## src/rtl/pkt_5tuple_parser.sv

```systemverilog
// Ethernet/IPv4 5-tuple extractor: takes header fields from a packet's first beat
// and emits a registered 5-tuple (plus the TCP sequence number) when the packet completes.
module pkt_5tuple_parser #(
  parameter int DATA_WIDTH = 512,
  parameter int CNT_WIDTH  = 32
) (
  input  logic                  clk,
  input  logic                  reset,
  input  logic [7:0]            in_pkt_ctl,
  input  logic [DATA_WIDTH-1:0] in_pkt_data,
  output logic                  out_valid_5tuple,
  output logic [103:0]          out_5tuple,
  output logic                  out_valid_sqn,
  output logic [31:0]           out_sqn,
  output logic [CNT_WIDTH-1:0]  stat_pkt_cnt,
  output logic [CNT_WIDTH-1:0]  stat_drop_cnt,
  output logic [CNT_WIDTH-1:0]  stat_err_cnt
);

  typedef enum logic {IDLE, IN_PKT} state_e;

  typedef struct packed {
    logic [103:0] tuple;
    logic [31:0]  sqn;
    logic         eligible;
    logic         is_tcp;
  } hdr_t;

  localparam logic [7:0] CTL_INVALID = 8'h00;
  localparam logic [7:0] CTL_START   = 8'h01;
  localparam logic [7:0] CTL_PAYLOAD = 8'h02;
  localparam logic [7:0] CTL_END     = 8'h03;
  localparam logic [7:0] CTL_SINGLE  = 8'h04;
  localparam logic [7:0] PROTO_TCP   = 8'h06;
  localparam logic [7:0] PROTO_UDP   = 8'h11;

  // Byte 0 of a beat sits in the most significant byte lane.
  function automatic logic [7:0] byte_at(input logic [DATA_WIDTH-1:0] d, input int n);
    return d[DATA_WIDTH-1-8*n -: 8];
  endfunction

  function automatic logic [CNT_WIDTH-1:0] sat_inc(input logic [CNT_WIDTH-1:0] q, input logic en);
    return (en && (q != '1)) ? q + CNT_WIDTH'(1) : q;
  endfunction

  state_e               state_q, state_d;
  hdr_t                 hold_q, hold_d;
  hdr_t                 fresh_hdr, done_hdr;
  logic                 done, err;
  logic                 out_valid_5tuple_q, out_valid_sqn_q;
  logic [103:0]         out_5tuple_q;
  logic [31:0]          out_sqn_q;
  logic [CNT_WIDTH-1:0] stat_pkt_cnt_q, stat_drop_cnt_q, stat_err_cnt_q;
  logic [15:0]          ethertype;
  logic [7:0]           ver_ihl, proto;
  logic                 unused_data;

  // Only the header bytes are decoded; the rest of the beat is intentionally dropped.
  assign unused_data = ^in_pkt_data;

  always_comb begin
    ethertype          = {byte_at(in_pkt_data, 12), byte_at(in_pkt_data, 13)};
    ver_ihl            = byte_at(in_pkt_data, 14);
    proto              = byte_at(in_pkt_data, 23);
    fresh_hdr.tuple    = {byte_at(in_pkt_data, 26), byte_at(in_pkt_data, 27),
                          byte_at(in_pkt_data, 28), byte_at(in_pkt_data, 29),
                          byte_at(in_pkt_data, 30), byte_at(in_pkt_data, 31),
                          byte_at(in_pkt_data, 32), byte_at(in_pkt_data, 33),
                          byte_at(in_pkt_data, 34), byte_at(in_pkt_data, 35),
                          byte_at(in_pkt_data, 36), byte_at(in_pkt_data, 37), proto};
    fresh_hdr.sqn      = {byte_at(in_pkt_data, 38), byte_at(in_pkt_data, 39),
                          byte_at(in_pkt_data, 40), byte_at(in_pkt_data, 41)};
    fresh_hdr.eligible = (ethertype == 16'h0800) && (ver_ihl == 8'h45) &&
                         ((proto == PROTO_TCP) || (proto == PROTO_UDP));
    fresh_hdr.is_tcp   = (proto == PROTO_TCP);
  end

  // NOTE: every signal driven here gets a default first, so no path can infer a latch.
  always_comb begin
    state_d  = state_q;
    hold_d   = hold_q;
    done     = 1'b0;
    done_hdr = hold_q;
    err      = 1'b0;
    unique case (state_q)
      IDLE: begin
        case (in_pkt_ctl)
          CTL_INVALID: ;
          CTL_START: begin
            hold_d  = fresh_hdr;
            state_d = IN_PKT;
          end
          CTL_SINGLE: begin
            done     = 1'b1;
            done_hdr = fresh_hdr;
          end
          default: err = 1'b1;
        endcase
      end
      IN_PKT: begin
        case (in_pkt_ctl)
          CTL_INVALID, CTL_PAYLOAD: ;
          CTL_END: begin
            done    = 1'b1;
            state_d = IDLE;
          end
          CTL_START: begin
            err    = 1'b1;
            hold_d = fresh_hdr;
          end
          CTL_SINGLE: begin
            err      = 1'b1;
            done     = 1'b1;
            done_hdr = fresh_hdr;
            state_d  = IDLE;
          end
          default: begin
            err     = 1'b1;
            state_d = IDLE;
          end
        endcase
      end
      default: state_d = IDLE;
    endcase
  end

  // NOTE: sequential state uses non-blocking assignments so all registers update together.
  always_ff @(posedge clk) begin
    if (reset) begin
      state_q            <= IDLE;
      hold_q             <= '0;
      out_valid_5tuple_q <= 1'b0;
      out_5tuple_q       <= '0;
      out_valid_sqn_q    <= 1'b0;
      out_sqn_q          <= '0;
      stat_pkt_cnt_q     <= '0;
      stat_drop_cnt_q    <= '0;
      stat_err_cnt_q     <= '0;
    end else begin
      state_q            <= state_d;
      hold_q             <= hold_d;
      out_valid_5tuple_q <= done && done_hdr.eligible;
      out_5tuple_q       <= (done && done_hdr.eligible) ? done_hdr.tuple : '0;
      out_valid_sqn_q    <= done && done_hdr.eligible && done_hdr.is_tcp;
      out_sqn_q          <= (done && done_hdr.eligible && done_hdr.is_tcp) ? done_hdr.sqn : '0;
      stat_pkt_cnt_q     <= sat_inc(stat_pkt_cnt_q, done && done_hdr.eligible);
      stat_drop_cnt_q    <= sat_inc(stat_drop_cnt_q, done && !done_hdr.eligible);
      stat_err_cnt_q     <= sat_inc(stat_err_cnt_q, err);
    end
  end

  assign out_valid_5tuple = out_valid_5tuple_q;
  assign out_5tuple       = out_5tuple_q;
  assign out_valid_sqn    = out_valid_sqn_q;
  assign out_sqn          = out_sqn_q;
  assign stat_pkt_cnt     = stat_pkt_cnt_q;
  assign stat_drop_cnt    = stat_drop_cnt_q;
  assign stat_err_cnt     = stat_err_cnt_q;

endmodule
```

## config.mk

```make
export PLATFORM = asap7
export DESIGN_NAME = pkt_5tuple_parser
export DESIGN_NICKNAME = d
export VERILOG_FILES = /design/src/rtl/pkt_5tuple_parser.sv
export SDC_FILE = /design/constraint.sdc
export NUM_CORES = 1
export LEC_CHECK = 0
export BUFFER_PORTS_ARGS = -buffer_cell BUFx2_ASAP7_75t_R
export CAP_MARGIN = 5
export CORE_MARGIN = 2.5
export CORE_UTILIZATION = 45
export CORNER = BC
export CTS_CLUSTER_SIZE = 12
export DETAILED_ROUTE_END_ITERATION = 10
export MAX_ROUTING_LAYER = M5
export PLACE_DENSITY = 0.76
export SKIP_LAST_GASP = 1
export SLEW_MARGIN = 5
export SYNTH_ARGS = -nofsm -noshare
export SYNTH_HDL_FRONTEND = slang
export SYNTH_SLANG_ARGS = --single-unit
```

## constraint.sdc

```tcl
# times in ps, capacitances in fF
create_clock -name clk -period 310 [get_ports clk]
set_clock_uncertainty 5 [all_clocks]
set_input_delay 77.5 -clock clk [delete_from_list [all_inputs] [get_ports clk]]
set_output_delay 77.5 -clock clk [all_outputs]
set_load 0.5 [all_outputs]
```

==> results of run 1 <==
cell usage in the layout (no fill, tap or decap), types with 4 or more instances in the layout:
cell type / instances
BUFx2: 404
AND2x2: 7
AO21x1: 26
BUFx6f: 28
OR3x1: 60
OA211x2: 302
AND3x1: 33
BUFx16f: 32
AOI211x1: 7
AOI21x1: 15
XNOR2x2: 4
OR4x1: 45
OAI21x1: 42
OR2x2: 25
NOR3x1: 9
OA21x2: 17
BUFx3: 33
AND3x2: 5
INVx1: 251
NOR2x1: 27
NAND2x1: 294
BUFx8: 5
DFFHQNx1: 373
OR5x1: 22
AND5x1: 5
cell type report:
| class | instances | area, um^2 |
|---|---|---|
| Clock buffer | 38 | 11.21 |
| Clock inverter | 4 | 1.516 |
| Fill cell | 2333 | 224.9 |
| Inverter | 252 | 11.05 |
| Multi-Input combinational cell | 965 | 99.54 |
| Sequential cell | 373 | 108.8 |
| Tap cell | 164 | 4.782 |
| Timing Repair Buffer | 465 | 36.79 |
worst paths after layout:
check                        start                to  slack (ps)  cells after the start
setup / recovery     in_pkt_ctl[3]    out_5tuple[16]           8                      7
hold / removal    in_pkt_data[253]    out_5tuple[53]          17                      2
hold reg to reg   stat_pkt_cnt[31]  stat_pkt_cnt[31]          34                      1
setup reg to reg  stat_drop_cnt[3]  stat_drop_cnt[0]          24                      7
critical path: stages:
cell and delay (ps):
BUFx2 11, OR5x1 39, OR3x4 39, BUFx6f 16
BUFx6f 15, BUFx24 22, OA211x2 61
cell families after synthesis:
logic type	count (synthesis)	share of synthesized area
AOI/OAI and AO/OA	419	0.2137
xor gates and xnor gates	4	0.002800
buffers and inverters	380	0.09101
DFF	373	0.4748
and+or+nand+nor	542	0.2177
Yosys cell counts (15+ instances only):
cell      instances
AO21x1           26
OR5x1            22
OR4x1            46
BUFx2           120
AND3x1           34
OAI21x1          42
OA21x2           17
DFFHQNx1        373
NAND2x1         294
INVx1           252
NOR2x1           27
AOI21x1          15
OR2x2            25
OA211x2         302
OR3x1            61
metrics by stage:
step / instances / util / setup WS (ps)
floorplan: 1718 / - / 9.124
detailed placement: 2219 / 0.5234 / -4.340
global route: 2261 / 0.5489 / 17.67
global placement: 2219 / 0.5234 / -3.249
CTS: 2261 / 0.5489 / 24.73
finish: 2261 / 0.5489 / 8.377
flip-flops by register name (all words and copies together) (netlist names):
register and flops:
state_q 1, hold_q 138, out_sqn 32, out_valid_sqn 1
out_valid_5tuple 1, out_5tuple 104, stat_err_cnt 32, stat_pkt_cnt 32
stat_drop_cnt 32
power breakdown:
group | internal (uW) | total, uW | switching (uW)
registers | 1830 | 1840 | 4.26
clock network | 1050 | 1810 | 755
logic | 54.6 | 111 | 56.6
per-layer routing:
metal	GRT usage	wire length, um
M2	0.2116	2320
M3	0.1789	2807
M4	0.06919	1107
M5	0.03103	328
M6	-	0
M7	-	0
==> impl_metrics.env, run 1 <==
export IMPL_outcome="finished clean"
export IMPL_placed_cell_area_um2=260.9
export IMPL_grt_first_pass_wirelength_mm=9.472
export IMPL_synth_top_area_cell="DFFHQNx1"
export IMPL_hold_class="in -> reg"
export IMPL_finalHoldViolCount=0
export IMPL_power_uw=3753
export IMPL_syn_nets=2240
export IMPL_ant_nets=0
export IMPL_avgSynthCellArea_um2=0.1333
export IMPL_synthCells=1718
export IMPL_drtIter0Drc=481
export IMPL_synth_top_flop_cell="DFFHQNx1"
export IMPL_synth_ff_latch_count=373
export IMPL_yosys_cell_types_count=37
export IMPL_start_kind="primary input"
export IMPL_ir_drop_uv=5738
export IMPL_fmax_ghz=3.315
export IMPL_drt_pass1_iter_count=4
export IMPL_layout_nets=2616
export IMPL_ctsResizeCount=0
export IMPL_dieArea_um2=759.7
export IMPL_wire_per_inst_um=2.903
export IMPL_critical_path_class="in -> reg"
export IMPL_crit_fanout=90
export IMPL_dp_hpwl_mm=5.070
export IMPL_overflow=0
export IMPL_period_share=0.9730
export IMPL_drc=0
export IMPL_grt_pass1_vias=15700
export IMPL_start_util=0.4595
export IMPL_syn_area_um2=229.1
export IMPL_yosys_warnings=1
export IMPL_core_area_um2=498.5
export IMPL_finalSetupTns_ps=0
export IMPL_drive_above_1_share=0.4196
export IMPL_hold_ws_ps=17.41
export IMPL_synth_seq_area_share=0.4748
export IMPL_fp_dieH_um=27.56
export IMPL_final_cell_area_um2=273.7
export IMPL_cts_setup_buffers=0
export IMPL_rows=82
export IMPL_clockBufferDepth=3
export IMPL_io_pins=756
export IMPL_worstMarginPinSlew_ps=242.2
export IMPL_setup_viol_count_final=0
export IMPL_crit_required_ps=368
export IMPL_synth_area_leaders="DFFHQNx1, OA211x2, NAND2x1"
export IMPL_grt_max_degree=91
export IMPL_diodes=0
export IMPL_cp_end_kind="flop"
export IMPL_clk_pin_slew_ps=11
export IMPL_ys_async_sr_fraction=0
export IMPL_fp_dieW_um=27.56
export IMPL_num_vias=17220
export IMPL_h_tree_depth=2
export IMPL_viasPerCell=7.617
export IMPL_timing_final_crit_period_ps=301.6
export IMPL_routed_wl_mm=6.564
export IMPL_slew_violations=0
export IMPL_clk_latency_ps=74
export IMPL_leakagePower_uw=0.1809
export IMPL_maxCapViolations=0
export IMPL_place_gp_congestion=0.6540
export IMPL_crit_arrival_ps=359
export IMPL_p_per_area_nw_per_um2=13720
export IMPL_clkSinkCount=373
export IMPL_cts_made_buffers=37
export IMPL_cts_tree="done"
export IMPL_synth_top_area_share=0.4748
export IMPL_cts_root_buf="BUFx8"
export IMPL_track_usage=0.1294
export IMPL_rsz0062_at_grt="false"
export IMPL_portBuffers=403
export IMPL_area_growth_syn_to_layout_pct=19.46
export IMPL_relSlewSlack=0.2431
export IMPL_cts_hold_buf=0
No activity file was read; power rests on OpenSTA's default activity.
==> inputs of run 2 (changes only) <==
--- a/config.mk
+++ b/config.mk
@@ -5,6 +5,7 @@
 export SDC_FILE = /design/constraint.sdc
 export NUM_CORES = 1
 export LEC_CHECK = 0
+export ABC_AREA = 1
 export BUFFER_PORTS_ARGS = -buffer_cell BUFx2_ASAP7_75t_R
 export CAP_MARGIN = 5
 export CORE_MARGIN = 2.5
@@ -13,7 +14,7 @@
 export CTS_CLUSTER_SIZE = 12
 export DETAILED_ROUTE_END_ITERATION = 10
 export MAX_ROUTING_LAYER = M5
-export PLACE_DENSITY = 0.76
+export PLACE_DENSITY_LB_ADDON = 0.25
 export SKIP_LAST_GASP = 1
 export SLEW_MARGIN = 5
 export SYNTH_ARGS = -nofsm -noshare
==> impl_metrics.env, run 2 <==
export IMPL_track_usage=0.1142
export IMPL_cts_setup_buffers=0
export IMPL_pwr_share_comb=0.035
export IMPL_area_growth_syn_to_layout_pct=16.45
export IMPL_start_util=0.4571
export IMPL_synthCells=2058
export IMPL_final_common_cell="BUFx2"
export IMPL_grt_use_m3=0.1515
export IMPL_final_cell_mix="BUFx2, DFFHQNx1, INVx1"
export IMPL_portBuffers=403
export IMPL_switching_share=0.2119
export IMPL_clockBufferDepth=3
export IMPL_cts_root_buf="BUFx8"
export IMPL_syn_nets=2580
export IMPL_utilization=0.5323
export IMPL_num_vias=17910
export IMPL_ys_async_sr_fraction=0
export IMPL_wire_per_inst_um=2.436
export IMPL_regMostFlops="hold_q"
export IMPL_yosys_cell_types_count=28
export IMPL_fmax_ghz=3.590
export IMPL_yosys_warnings=1
export IMPL_viasPerCell=6.871
export IMPL_crit_required_ps=360
export IMPL_p_per_area_nw_per_um2=12400
export IMPL_hold_class="in -> reg"
export IMPL_synth_top_area_share=0.4168
export IMPL_dp_hpwl_mm=4.914
export IMPL_p_clk_frac=0.478
export IMPL_largest_reg_flops=138
export IMPL_avgSynthCellArea_um2=0.1268
export IMPL_place_gp_congestion=0.6101
export IMPL_maxCapViolations=0
export IMPL_grt_first_pass_wirelength_mm=9.568
export IMPL_synth_top_flop_cell="DFFHQNx1"
export IMPL_routed_wl_mm=6.347
export IMPL_cp_cell_sequence="NOR2x1 -> NAND2x1 -> INVx1 -> NAND3x2 -> NOR2x2 -> NAND3x1 -> NOR2x2 -> NOR2x2 -> BUFx3 -> NAND2x1 -> AOI21x1"
export IMPL_crit_path_frequent_cell="NOR2x2"
export IMPL_ant_nets=0
export IMPL_m4_usage=0.05805
export IMPL_crit_fanout=10
export IMPL_dpl_cell_count=2564
export IMPL_clk_latency_ps=70
export IMPL_p_int_uw=2970
export IMPL_setup_viol_count_final=0
export IMPL_diodes=0
export IMPL_finalSetupTns_ps=0
export IMPL_grt_busiest_layer="M2"
export IMPL_fin_cells=2606
export IMPL_final_fill_count=2899
export IMPL_period_share=0.8985
export IMPL_slowest_delay_ps=48
export IMPL_synth_most_common_cell="DFFHQNx1"
export IMPL_cts_made_buffers=37
export IMPL_cpMaxStageDelayCell="DFFHQNx1"
export IMPL_power_frac_seq=0.487
export IMPL_cts_tree="done"
export IMPL_io_pins=756
export IMPL_power_uw=3769
export IMPL_synth_common_cells="DFFHQNx1, INVx1, NOR2x1, NAND2x1, AOI21x1"
export IMPL_layout_nets=2949
export IMPL_fp_dieH_um=29.08
export IMPL_grt_max_degree=75
export IMPL_crit_arrival_ps=329
export IMPL_ir_drop_uv=5750
export IMPL_critical_path_top_delay_family="simple AND/OR/NAND/NOR gates"
export IMPL_drc=0
export IMPL_grt_use_m2=0.1924
export IMPL_outcome="finished clean"
export IMPL_relSlewSlack=0.5180
export IMPL_ctsResizeCount=0
export IMPL_dieArea_um2=845.7
export IMPL_syn_area_um2=261.0
export IMPL_synth_ff_latch_count=373
export IMPL_leakagePower_uw=0.2033
export IMPL_critical_path_class="reg -> reg"
export IMPL_core_area_um2=571.0
export IMPL_drtIter0Drc=299
export IMPL_start_kind="flop"
export IMPL_timing_final_crit_period_ps=278.5
export IMPL_worstMarginPinSlew_ps=154.2
export IMPL_cts_hold_buf=0
export IMPL_synth_seq_area_share=0.4168
export IMPL_worst_path_buf_inv=2
export IMPL_cp_end_kind="flop"
export IMPL_synth_area_leaders="DFFHQNx1, AOI21x1, NOR2x1"
export IMPL_fp_dieW_um=29.08
export IMPL_p_sw_uw=798.7
export IMPL_overflow=0
export IMPL_slew_violations=0
export IMPL_grt_pass1_vias=16740
export IMPL_rows=88
export IMPL_rsz0062_at_grt="false"
export IMPL_clk_pin_slew_ps=11
export IMPL_drt_pass1_iter_count=4
export IMPL_drive_above_1_share=0.3539
export IMPL_h_tree_depth=2
export IMPL_clkSinkCount=373
export IMPL_synth_top_area_cell="DFFHQNx1"
export IMPL_finalHoldViolCount=0
-- run 2: power groups by stage --
stage                     clock, uW  sequential [uW]  combinational (uW)
after detailed placement          0             1880                 132
after floorplan                   0             1880                66.2
final                          1800             1840                 132
after CTS                      1820             1840                 133
after global routing           1880             1830                 139
after global placement            0             1880                 131
-- run 2: through the flow --
stage               setup slack (ps)  hold WS [ps]  cell area, um^2
CTS                            33.45         12.84            303.9
global route                   17.45         12.93            303.9
finish                         31.47         19.06            303.9
global placement             -0.2664         31.22            291.7
detailed placement            -2.170         31.43            291.7
floorplan                      43.51         30.15            261.0
-- run 2: routing by layer --
layer  vias to the layer above  routed length [um]
M4                         253                 937
M5                           0                 386
M1                        7236                   -
M2                        9455                2446
M6                           0                   0
M7                           -                   0
M3                         961                2576
-- run 2: worst register-to-register path, stage by stage (launching register included) --
cell	delay [ps]
DFFHQNx1	48
NOR2x1	15
NAND2x1	19
INVx1	19
NAND3x2	24
NOR2x2	17
NAND3x1	20
NOR2x2	28
NOR2x2	21
BUFx3	25
NAND2x1	13
AOI21x1	10
-- run 2: logic make-up (layout without fill, tap and decap cells) --
group                  count (synthesis)  after routing  share of synthesized area
AND/OR/NAND/NOR                      710            710                     0.2511
AO/OA/AOI/OAI                        530            530                     0.2155
buffers and inverters                389            761                    0.08218
flip-flops                           373            373                     0.4168
XOR/XNOR                              56             56                    0.03442
-- run 2: final timing paths --
check | startpoint | endpoint | slack, ps | cells after the start
max | stat_pkt_cnt[7] | stat_pkt_cnt[15] | 31 | 11
min | in_pkt_data[248] | hold_q[82] | 19 | 2
max reg2reg | stat_pkt_cnt[7] | stat_pkt_cnt[15] | 31 | 11
min reg2reg | stat_err_cnt[2] | stat_err_cnt[2] | 31 | 1
-- run 2: cell type report --
| cell class | count | area, um^2 | area share |
|---|---|---|---|
| tap | 176 | 5.132 | 0.01689 |
| inverter | 268 | 11.90 | 0.03915 |
| clock inverter | 2 | 0.2916 | 0.0009596 |
| clock buffer | 40 | 11.85 | 0.03901 |
| multi-input combinational | 1296 | 130.8 | 0.4305 |
| sequential | 373 | 108.8 | 0.3579 |
| timing repair buffer | 451 | 35.14 | 0.1156 |
==> inputs of run 3 (changes only) <==
--- a/config.mk
+++ b/config.mk
@@ -6,7 +6,7 @@
 export NUM_CORES = 1
 export LEC_CHECK = 0
 export ABC_AREA = 1
-export BUFFER_PORTS_ARGS = -buffer_cell BUFx2_ASAP7_75t_R
+export BUFFER_PORTS_ARGS = -buffer_cell BUFx4_ASAP7_75t_R
 export CAP_MARGIN = 5
 export CORE_MARGIN = 2.5
 export CORE_UTILIZATION = 45
@@ -14,7 +14,7 @@
 export CTS_CLUSTER_SIZE = 12
 export DETAILED_ROUTE_END_ITERATION = 10
 export MAX_ROUTING_LAYER = M5
-export PLACE_DENSITY_LB_ADDON = 0.25
+export PLACE_DENSITY = 0.74
 export SKIP_LAST_GASP = 1
 export SLEW_MARGIN = 5
 export SYNTH_ARGS = -nofsm -noshare
==> impl_metrics.env, run 3 (synthesis results as in run 2) <==
export IMPL_setup_viol_count_final=0
export IMPL_core_area_um2=571.0
export IMPL_cpMaxStageDelayCell="DFFHQNx1"
export IMPL_finalSetupTns_ps=0
export IMPL_start_kind="flop"
export IMPL_leakagePower_uw=0.2185
export IMPL_critical_path_top_delay_family="simple AND/OR/NAND/NOR gates"
export IMPL_hold_ws_ps=23.33
export IMPL_fmax_ghz=3.549
export IMPL_drive_above_1_share=0.3558
export IMPL_slew_violations=0
export IMPL_top_layer="M5"
export IMPL_relSlewSlack=0.5347
export IMPL_crit_arrival_ps=332
export IMPL_final_common_cell="BUFx4"
export IMPL_fp_dieH_um=29.08
export IMPL_clkSinkCount=373
export IMPL_final_cell_mix="BUFx4, DFFHQNx1, INVx1"
export IMPL_wire_per_inst_um=2.476
export IMPL_m2_length_mm=2.495
export IMPL_setup_worst_path_start="stat_drop_cnt[0]"
export IMPL_p_per_area_nw_per_um2=11990
export IMPL_clk_latency_ps=70
export IMPL_crit_required_ps=360
export IMPL_largest_reg_flops=138
export IMPL_slowest_delay_ps=51
export IMPL_cp_cell_sequence="NOR2x2 -> NAND2x2 -> NOR2x2 -> NAND2x2 -> NOR2x2 -> NAND2x2 -> NOR2x2 -> AOI211x1 -> BUFx24 -> NAND2x1 -> AOI21x1"
export IMPL_cp_end_kind="flop"
export IMPL_clockBufferDepth=3
export IMPL_maxCapViolations=0
export IMPL_cts_tree="done"
export IMPL_h_tree_depth=2
export IMPL_drtIter0Drc=382
export IMPL_outcome="finished clean"
export IMPL_portBuffers=403
export IMPL_timing_final_crit_period_ps=281.8
export IMPL_num_vias=17990
export IMPL_layout_nets=2956
export IMPL_drt_pass1_iter_count=4
export IMPL_dieArea_um2=845.7
export IMPL_dp_hpwl_mm=5.056
export IMPL_place_gp_congestion=0.6099
export IMPL_clk_pin_slew_ps=10
export IMPL_ctsResizeCount=0
export IMPL_worstMarginPinSlew_ps=148.9
export IMPL_track_usage=0.1163
export IMPL_dpl_cell_count=2571
export IMPL_cts_root_buf="BUFx8"
export IMPL_rsz0062_at_grt="false"
export IMPL_multiInputGateArea_um2=130.8
export IMPL_diodes=0
export IMPL_min_from="in_pkt_data[247]"
export IMPL_cts_setup_buffers=0
export IMPL_grt_first_pass_wirelength_mm=9.730
export IMPL_routed_wl_mm=6.469
export IMPL_regMostFlops="hold_q"
export IMPL_fp_dieW_um=29.08
export IMPL_crit_fanout=31
export IMPL_viasPerCell=6.886
export IMPL_r2r_start="stat_drop_cnt[0]"
export IMPL_crit_path_frequent_cell="NOR2x2"
export IMPL_start_util=0.4571
export IMPL_grt_pass1_vias=17100
export IMPL_period_share=0.9090
export IMPL_rows=88
export IMPL_hold_class="in -> reg"
export IMPL_area_growth_syn_to_layout_pct=21.20
export IMPL_finalHoldViolCount=0
export IMPL_ant_nets=0
export IMPL_drc=0
export IMPL_fin_cells=2613
export IMPL_io_pins=756
export IMPL_wl_m3_mm=2.657
export IMPL_final_fill_count=2827
export IMPL_grt_max_degree=67
export IMPL_cts_hold_buf=0
export IMPL_overflow=0
export IMPL_ff_latch_area_um2=108.8
export IMPL_worst_path_buf_inv=1
export IMPL_cts_made_buffers=37
export IMPL_ir_drop_uv=5131
export IMPL_critical_path_class="reg -> reg"
export IMPL_route_m4_wl_um=915
## run 3: cell types whose count changed in the layout (fill, tap and decap cells not counted)
cell | before | now
BUFx2 | 403 | 1
BUFx3 | 27 | 33
BUFx4 | 0 | 402
BUFx6f | 20 | 21
## run 3: area by class of cell
class | instances | area share
tap | 176 | 0.01623
clock inverter | 2 | 0.0009220
inverter | 268 | 0.03762
clock buffer | 40 | 0.03748
multi-input combinational | 1296 | 0.4136
timing repair buffer | 458 | 0.1503
sequential | 373 | 0.3439
## run 3: metal layers
metal / vias up / track usage
M1: 7250 / -
M3: 964 / 0.1541
M4: 271 / 0.05634
M6: 0 / -
M2: 9507 / 0.1979
M7: - / -
M5: 0 / 0.03432
## run 3: metrics by stage
step / worst slack, ps / power (uW) / instance area, um^2 / utilization
6_report: 28.22 / 3793 / 316.3 / 0.5540
4_1_cts: 38.60 / 3815 / 316.3 / 0.5540
5_1_grt: 22.32 / 3875 / 316.3 / 0.5540
2_1_floorplan: 43.51 / 1950 / 261.0 / -
3_5_place_dp: 2.966 / 2046 / 304.1 / 0.5327
3_3_place_gp: 3.804 / 2044 / 304.1 / 0.5327
## run 3: worst register-to-register path, stage delays in order, from the launching register on
cell	delay, ps
DFFHQNx1	51
NOR2x2	20
NAND2x2	18
NOR2x2	19
NAND2x2	21
NOR2x2	19
NAND2x2	18
NOR2x2	11
AOI211x1	18
BUFx24	26
NAND2x1	29
AOI21x1	10
## run 3: power by group
part / internal, uW / total (uW) / switching (uW)
combinational: 88.0 / 162 / 73.8
clock: 1080 / 1800 / 716
sequential: 1830 / 1840 / 3.84
## run 3: final timing paths
| check | cells after the start | endpoint | slack, ps |
|---|---|---|---|
| worst min-delay path | 2 | hold_q[81] | 23 |
| worst min register to register | 1 | stat_err_cnt[2] | 32 |
| worst max register to register | 11 | stat_drop_cnt[3] | 28 |
| worst max-delay path | 11 | stat_drop_cnt[3] | 28 |
